**src/rtl/swan256_word_loader.sv**
```systemverilog
// Word-serial loader/drainer for the serial SWAN256 cores: gathers 8 key + 8 data words, starts the core, streams 8 result words.
// Optional key reuse across blocks is enabled by defining SWAN256_KEY_REUSE_EN.
module swan256_word_loader #(
  parameter int BLOCK_SIZE = 256,
  parameter int KEY_SIZE   = 256,
  parameter int TIMEOUT    = 1024
) (
  input  logic                  clk,
  input  logic                  rst,
  input  logic                  in_valid,
  output logic                  in_ready,
  input  logic [31:0]           in_data,
  input  logic                  in_is_key,
  output logic                  out_valid,
  input  logic                  out_ready,
  output logic [31:0]           out_data,
  output logic                  out_last,
  output logic                  core_start,
  output logic [0:BLOCK_SIZE-1] core_inp,
  output logic [0:KEY_SIZE-1]   core_key,
  input  logic                  core_ready,
  input  logic [0:BLOCK_SIZE-1] core_out,
  output logic                  busy,
  output logic                  timeout_err
);

  typedef enum logic [1:0] {S_LOAD, S_START, S_WAIT, S_DRAIN} state_t;

  localparam logic [15:0] TIMER_LAST = 16'(TIMEOUT - 1);

  state_t                state_q, state_d;
  logic [3:0]            key_cnt_q, key_cnt_d;
  logic [3:0]            dat_cnt_q, dat_cnt_d;
  logic [2:0]            out_cnt_q, out_cnt_d;
  logic [15:0]           timer_q, timer_d;
  logic [0:KEY_SIZE-1]   key_q, key_d;
  logic [0:BLOCK_SIZE-1] inp_q, inp_d;
  logic [0:BLOCK_SIZE-1] res_q, res_d;
  logic                  err_q, err_d;
  logic                  key_full, dat_full, key_room, accept;
  logic [2:0]            key_idx;
`ifdef SWAN256_KEY_REUSE_EN
  logic                  key_valid_q, key_valid_d;
`endif

  always_comb begin
    state_d   = state_q;
    key_cnt_d = key_cnt_q;
    dat_cnt_d = dat_cnt_q;
    out_cnt_d = out_cnt_q;
    timer_d   = timer_q;
    key_d     = key_q;
    inp_d     = inp_q;
    res_d     = res_q;
    err_d     = err_q;
    key_full  = (key_cnt_q == 4'd8);
    dat_full  = (dat_cnt_q == 4'd8);
`ifdef SWAN256_KEY_REUSE_EN
    // A retained key still counts as full, but a new key word restarts loading at index 0.
    key_valid_d = key_valid_q;
    key_room    = !key_full || key_valid_q;
    key_idx     = key_valid_q ? 3'd0 : key_cnt_q[2:0];
`else
    key_room    = !key_full;
    key_idx     = key_cnt_q[2:0];
`endif
    in_ready = (state_q == S_LOAD) && (in_is_key ? key_room : !dat_full);
    accept   = in_valid && in_ready;

    case (state_q)
      S_LOAD: begin
        if (accept && in_is_key) begin
          key_d[{key_idx, 5'd0} +: 32] = in_data;
          key_cnt_d = {1'b0, key_idx} + 4'd1;
`ifdef SWAN256_KEY_REUSE_EN
          key_valid_d = 1'b0;
`endif
        end
        if (accept && !in_is_key) begin
          inp_d[{dat_cnt_q[2:0], 5'd0} +: 32] = in_data;
          dat_cnt_d = dat_cnt_q + 4'd1;
        end
        if (key_cnt_d == 4'd8 && dat_cnt_d == 4'd8) state_d = S_START;
      end
      S_START: begin
        timer_d = 16'd0;
        state_d = S_WAIT;
      end
      S_WAIT: begin
        // core_ready takes priority over an expiring timer.
        if (core_ready) begin
          res_d     = core_out;
          out_cnt_d = 3'd0;
          state_d   = S_DRAIN;
        end else if (timer_q == TIMER_LAST) begin
          err_d     = 1'b1;
          key_cnt_d = 4'd0;
          dat_cnt_d = 4'd0;
`ifdef SWAN256_KEY_REUSE_EN
          key_valid_d = 1'b0;
`endif
          state_d   = S_LOAD;
        end else begin
          timer_d = timer_q + 16'd1;
        end
      end
      S_DRAIN: begin
        if (out_ready) begin
          if (out_cnt_q == 3'd7) begin
            dat_cnt_d = 4'd0;
`ifdef SWAN256_KEY_REUSE_EN
            key_valid_d = 1'b1;
`else
            key_cnt_d = 4'd0;
`endif
            state_d = S_LOAD;
          end else begin
            out_cnt_d = out_cnt_q + 3'd1;
          end
        end
      end
      default: state_d = S_LOAD;
    endcase
  end

  always_ff @(posedge clk or negedge rst) begin
    if (!rst) begin
      state_q   <= S_LOAD;
      key_cnt_q <= 4'd0;
      dat_cnt_q <= 4'd0;
      out_cnt_q <= 3'd0;
      timer_q   <= 16'd0;
      key_q     <= '0;
      inp_q     <= '0;
      res_q     <= '0;
      err_q     <= 1'b0;
`ifdef SWAN256_KEY_REUSE_EN
      key_valid_q <= 1'b0;
`endif
    end else begin
      state_q   <= state_d;
      key_cnt_q <= key_cnt_d;
      dat_cnt_q <= dat_cnt_d;
      out_cnt_q <= out_cnt_d;
      timer_q   <= timer_d;
      key_q     <= key_d;
      inp_q     <= inp_d;
      res_q     <= res_d;
      err_q     <= err_d;
`ifdef SWAN256_KEY_REUSE_EN
      key_valid_q <= key_valid_d;
`endif
    end
  end

  assign out_valid   = (state_q == S_DRAIN);
  assign out_data    = out_valid ? res_q[{out_cnt_q, 5'd0} +: 32] : 32'd0;
  assign out_last    = out_valid && (out_cnt_q == 3'd7);
  assign core_start  = (state_q == S_START);
  assign core_inp    = inp_q;
  assign core_key    = key_q;
  assign busy        = (state_q != S_LOAD);
  assign timeout_err = err_q;

endmodule

```
**config.mk**
```make
export PLATFORM = asap7
export DESIGN_NAME = swan256_word_loader
export DESIGN_NICKNAME = d
export VERILOG_FILES = /design/src/rtl/swan256_word_loader.sv
export SDC_FILE = /design/constraint.sdc
export NUM_CORES = 1
export LEC_CHECK = 0
export BUFFER_PORTS_ARGS = -buffer_cell BUFx2_ASAP7_75t_R
export CAP_MARGIN = 40
export CELL_PAD_IN_SITES_DETAIL_PLACEMENT = 0
export CELL_PAD_IN_SITES_GLOBAL_PLACEMENT = 1
export CORE_ASPECT_RATIO = 1.25
export CORE_MARGIN = 2.5
export CORE_UTILIZATION = 48
export CORNER = TC
export DETAILED_ROUTE_END_ITERATION = 16
export MAX_ROUTING_LAYER = M5
export PLACE_DENSITY = 0.93
export SLEW_MARGIN = 5
export SYNTH_ARGS = -nofsm -noshare
export SYNTH_HDL_FRONTEND = slang
export SYNTH_SLANG_ARGS = --single-unit
```
**constraint.sdc**
```tcl
# times in ps, capacitances in fF
create_clock -name clk -period 720 [get_ports clk]
set_input_delay 72 -clock clk [delete_from_list [all_inputs] [get_ports clk]]
set_output_delay 72 -clock clk [all_outputs]
set_load 1 [all_outputs]
```
# After elaboration in Yosys (flattened, before gate mapping)
# Cells that the tools add are included.
[word_totals]
register_bits = 798
word_cells = 91
[classes]
n_addsub = 6
n_eq_ne = 18
shift = 5
mux = 27
n_bitwise = 4
n_reduce_logical = 22
[ops]
columns = ["op", "n"]
rows = [
  ["257-bit by 10-bit variable shift with 256-bit output, first input constant", 2],
  ["257-bit by 10-bit indexed part select with 256-bit output", 2],
  ["256-bit bitwise mux", 2],
  ["256-bit by 9-bit indexed part select with 257-bit output", 1],
  ["16-bit two-way mux", 2],
  ["32-bit two-way mux", 1],
  ["4-bit two-way mux", 8],
  ["16-bit one-hot mux with 2 select lines", 1],
  ["8-bit inverter with 9-bit output", 3],
  ["4-bit one-hot mux with 3 select lines", 2],
  ["9-bit negator with 10-bit output", 2],
  ["16-bit by 1-bit adder with 16-bit output, second input constant", 1],
  ["16-bit by 10-bit == test with 1-bit output, second input constant", 1],
  ["4-bit == test, second input constant", 4],
  ["2-bit two-way mux", 5],
  ["2-bit != test, second input constant", 5],
  ["3-bit two-way mux", 3],
  ["2-bit one-hot mux with 4 select lines", 1],
  ["4-bit AND reduction", 2],
  ["1-bit logical AND", 6],
  ["2-bit by 1-bit != test with 1-bit output, second input constant", 3],
  ["3-bit one-hot mux with 2 select lines", 1],
  ["2-bit AND reduction", 3],
  ["3-bit AND reduction", 2],
  ["14 further kinds", 19],
]

# Longest topological paths before layout
[logic_depth]
depth_word = 12
depth_mapped = 9
depth_no_buf = 6

# Worst setup path after synthesis
# No wires, ideal clock.
[synth_path]
path_type = "register -> output"
start = "register out_cnt_q[0]"
end = "output out_data[10]"
t_arrival_ps = 257.2
path_slack_ps = 390.8
path_stages_with_launch = 7
n_path_buf = 3
cell_sequence = "DFFASRHQNx1 > BUFx2 > BUFx2 > BUFx2 > OA211x2 > OR3x1 > OA211x2"
[synth_via]
elab_chain_cells = 3
[synth_lines]
columns = ["item", "line_no", "source"]
rows = [
  ["start, declared", "34", "logic [2:0] out_cnt_q, out_cnt_d;"],
  ["start signal, assigned", "144", "out_cnt_q <= out_cnt_d;"],
  ["8-bit inverter with 9-bit output (implied by the code)", "157", "assign out_data = out_valid ? res_q[{out_cnt_q, 5'd0} +: 32] : 32'd0;"],
  ["256-bit by 9-bit indexed part select with 257-bit output", "157", ""],
  ["32-bit two-way mux", "157", ""],
  ["end, declared", "16", "output logic [31:0] out_data,"],
]
# Every way passes these cells.

# Worst setup path in the final report
[layout_path]
start = "register out_cnt_q[1]"
end = "output out_data[29]"
# The elaborated chain is that of the path after synthesis.

==> flow_metrics.env <==
export IMPL_ios=844
export IMPL_yosys_warnings=1
export IMPL_viasPerCell=7.14
export IMPL_setup_viol=0
export IMPL_synth_top_area_share=0.559
export IMPL_slowest_stage="DFFASRHQNx1"
export IMPL_synth_area_leaders="DFFASRHQNx1 56%, AO21x1 12%, NOR2x1 7.9%"
export IMPL_hold_ws_ps=6.06
export IMPL_maxSlewViolCount=131
export IMPL_hold_buffers=341
export IMPL_vias=42700
export IMPL_fill_cells=5497
export IMPL_skew_ps=13.9
export IMPL_min_period_over_period=0.878
export IMPL_start_util=0.485
export IMPL_drc_errors=0
export IMPL_die_x_um=35.0
export IMPL_hold_viol=0
export IMPL_portBuffers=843
export IMPL_period_minus_slack_ps=632
export IMPL_insertedDiodeCount=0
export IMPL_startpoint_type="register"
export IMPL_final_util=0.607
export IMPL_maxCapViolations=0
export IMPL_firstDrtPassIters=5
export IMPL_hp_class="in2reg"
export IMPL_nNetsFinal=5888
export IMPL_critPathBufInv=2
export IMPL_cts_buffers=43
export IMPL_fmax_mhz=1580
export IMPL_place_inst=5542
export IMPL_critPathKind="reg2out"
export IMPL_place_area_um2=632
export IMPL_ys_ff_latch=798
export IMPL_cts_tree="built"
export IMPL_grt_pass1_wl_mm=25.3
export IMPL_fin_ws_ps=87.7
export IMPL_vdd_drop_max_mv=4.04
export IMPL_grt_pass1_vias=35900
export IMPL_avgSynthCellArea_um2=0.143
export IMPL_cts_max_level=2
export IMPL_required_ps=648
export IMPL_rsz0062_at_grt="no"
export IMPL_wl_per_cell_um=3.07
export IMPL_endpoint_kind="output pin"
export IMPL_cp_top_family="compound AO/OA/AOI/OAI gates"
export IMPL_overflow=0
export IMPL_wl_mm=18.3
export IMPL_postRouteAntennaNets=0
export IMPL_powerDensity_mw_per_mm2=6180
export IMPL_r2r_end="res_q[137]"
export IMPL_cts_root_buf="BUFx8"
export IMPL_critPathMaxStageDelay_ps=120
export IMPL_synth_area_um2=541
export IMPL_finalNonFillerCells=5972
export IMPL_cp_endpoint="out_data[29]"
export IMPL_finalPower_mw=4.19
export IMPL_worst_slew_pin_slew_ps=449
export IMPL_fin_area_um2=677
export IMPL_drt_initial_drc_count=1311
export IMPL_cp_cell_sequence="BUFx10, OA211x2, OR3x1, OA211x2, BUFx2"
export IMPL_cp_startpoint="out_cnt_q[1]"
export IMPL_worstPathMaxFanout=142
export IMPL_clockBufferDepth=3
export IMPL_status="finished, violations left"
export IMPL_r2r_start="state_q[1]"
export IMPL_mostFrequentLayoutCell="BUFx2"
export IMPL_worst_r2r_path_depth=6
export IMPL_clkTransAtPathRegs_ps=21
export IMPL_r2r_setup_slack_ps=223
export IMPL_ys_seq_area_frac=0.559
export IMPL_syn2layout_area_growth_pct=25.1
export IMPL_clock_sinks=798
export IMPL_die_y_um=42.5
export IMPL_crit_arrival_ps=560
export IMPL_core_area_mm2=0.00112
export IMPL_post_cts_resized=0
export IMPL_fin_setup_tns_ps=0
export IMPL_grtUsageTotal=0.184
export IMPL_dieArea_mm2=0.00149
export IMPL_rows=138
export IMPL_max_slew_margin_rel=-0.402
export IMPL_yosysUniqueCellTypes=37
export IMPL_layout_drive_gt1_share=0.315
export IMPL_syn_inst=3785
export IMPL_hpwl_mm=13.4
export IMPL_p_leak_nw=543
export IMPL_violations="max-slew violations"
export IMPL_final_cell_mix="1202 x BUFx2, 798 x DFFASRHQNx1, 798 x TIEHIx1, 732 x AO21x1, 668 x INVx1"
export IMPL_gp_congestion=0.709
export IMPL_cts_setup_buffers=0
export IMPL_crit_cells=5
export IMPL_dp_slack_ps=227
export IMPL_clk_latency_ps=106
export IMPL_path_common_cell="OA211x2"
export IMPL_synth_largest_area_cell="DFFASRHQNx1"
export IMPL_grt_start_max_net_pins=217
==> per-layer routing <==
metal / wire [um] / vias up / global-route usage
M3: 7870 / 4572 / 0.254
M5: 786 / 0 / 0.0359
M6: 0 / 0 / -
M1: - / 14600 / -
M4: 4110 / 407 / 0.0942
M2: 5550 / 23100 / 0.318
M7: 0 / - / -
==> area by class of cell <==
type                            instances  area, um^2  area share
Timing Repair Buffer                 1236        94.7       0.140
Clock inverter                          7        1.05     0.00155
Clock buffer                           70        17.0      0.0250
Tie cell                              798        34.9      0.0515
Multi-Input combinational cell       2049         188       0.278
Tap cell                              346        10.1      0.0149
Inverter                              668        29.2      0.0431
Sequential cell                       798         303       0.447
==> kinds of logic (layout without fill, tap and decap cells) <==
family | Yosys count | count (layout) | share of synthesized area
AOI/OAI and AO/OA | 1057 | 1057 | 0.184
and+or+nand+nor | 989 | 989 | 0.162
buffers and inverters | 937 | 1981 | 0.0939
DFF | 798 | 798 | 0.559
xor gates and xnor gates | 3 | 3 | 0.000889
other | 1 | 798 | 0.0000808
==> where the power goes <==
| part | internal, mW | leakage (nW) | switching (mW) |
|---|---|---|---|
| Sequential | 1.50 | 150 | 0.173 |
| Clock | 0.493 | 27.0 | 0.468 |
| Combinational | 0.742 | 366 | 0.808 |
==> cell usage after synthesis, drive strengths merged <==
| library cell | n |
|---|---|
| AO21 | 732 |
| OR5 | 2 |
| BUF | 269 |
| AO22 | 3 |
| OAI21 | 8 |
| OR3 | 42 |
| OR4 | 9 |
| AOI211 | 2 |
| AND2 | 140 |
| DFFASRHQN | 798 |
| AOI22 | 1 |
| NOR2 | 490 |
| NAND3 | 2 |
| INV | 668 |
| AO221 | 1 |
| AND4 | 9 |
| OR2 | 10 |
| NAND2 | 234 |
| AO31 | 1 |
| OA211 | 129 |
| TIEHI | 1 |
| NOR3 | 2 |
| AOI21 | 4 |
| AND3 | 46 |
| OA21 | 173 |
| XNOR2 | 3 |
| AO32 | 3 |
| AND5 | 3 |
==> registers in the layout, summed over array words and instances, names as in the netlist <==
signal,cells
core_inp,256
core_key,256
dat_cnt_q,4
key_cnt_q,4
out_cnt_q,3
res_q,256
state_q,2
timeout_err,1
timer_q,16
==> worst min path at each step <==
stage	start	to	slack (ps)	cells after the start
finish	core_out[87]	res_q[87]	6	3
detailed placement	timeout_err	timeout_err	60	1
global route	core_out[87]	res_q[87]	0.09	3
global placement	timeout_err	timeout_err	59	1
floorplan	rst	core_inp[0]	51	0
CTS	core_out[55]	res_q[55]	0.04	3
==> worst reg2reg max path, stage by stage, from the launching register on <==
cell	delay [ps]
DFFASRHQNx1	124
INVx1	42
AND3x1	46
BUFx24	35
BUFx24	106
AND2x2	105
AO21x1	17
(Power assumes the default switching activity.)
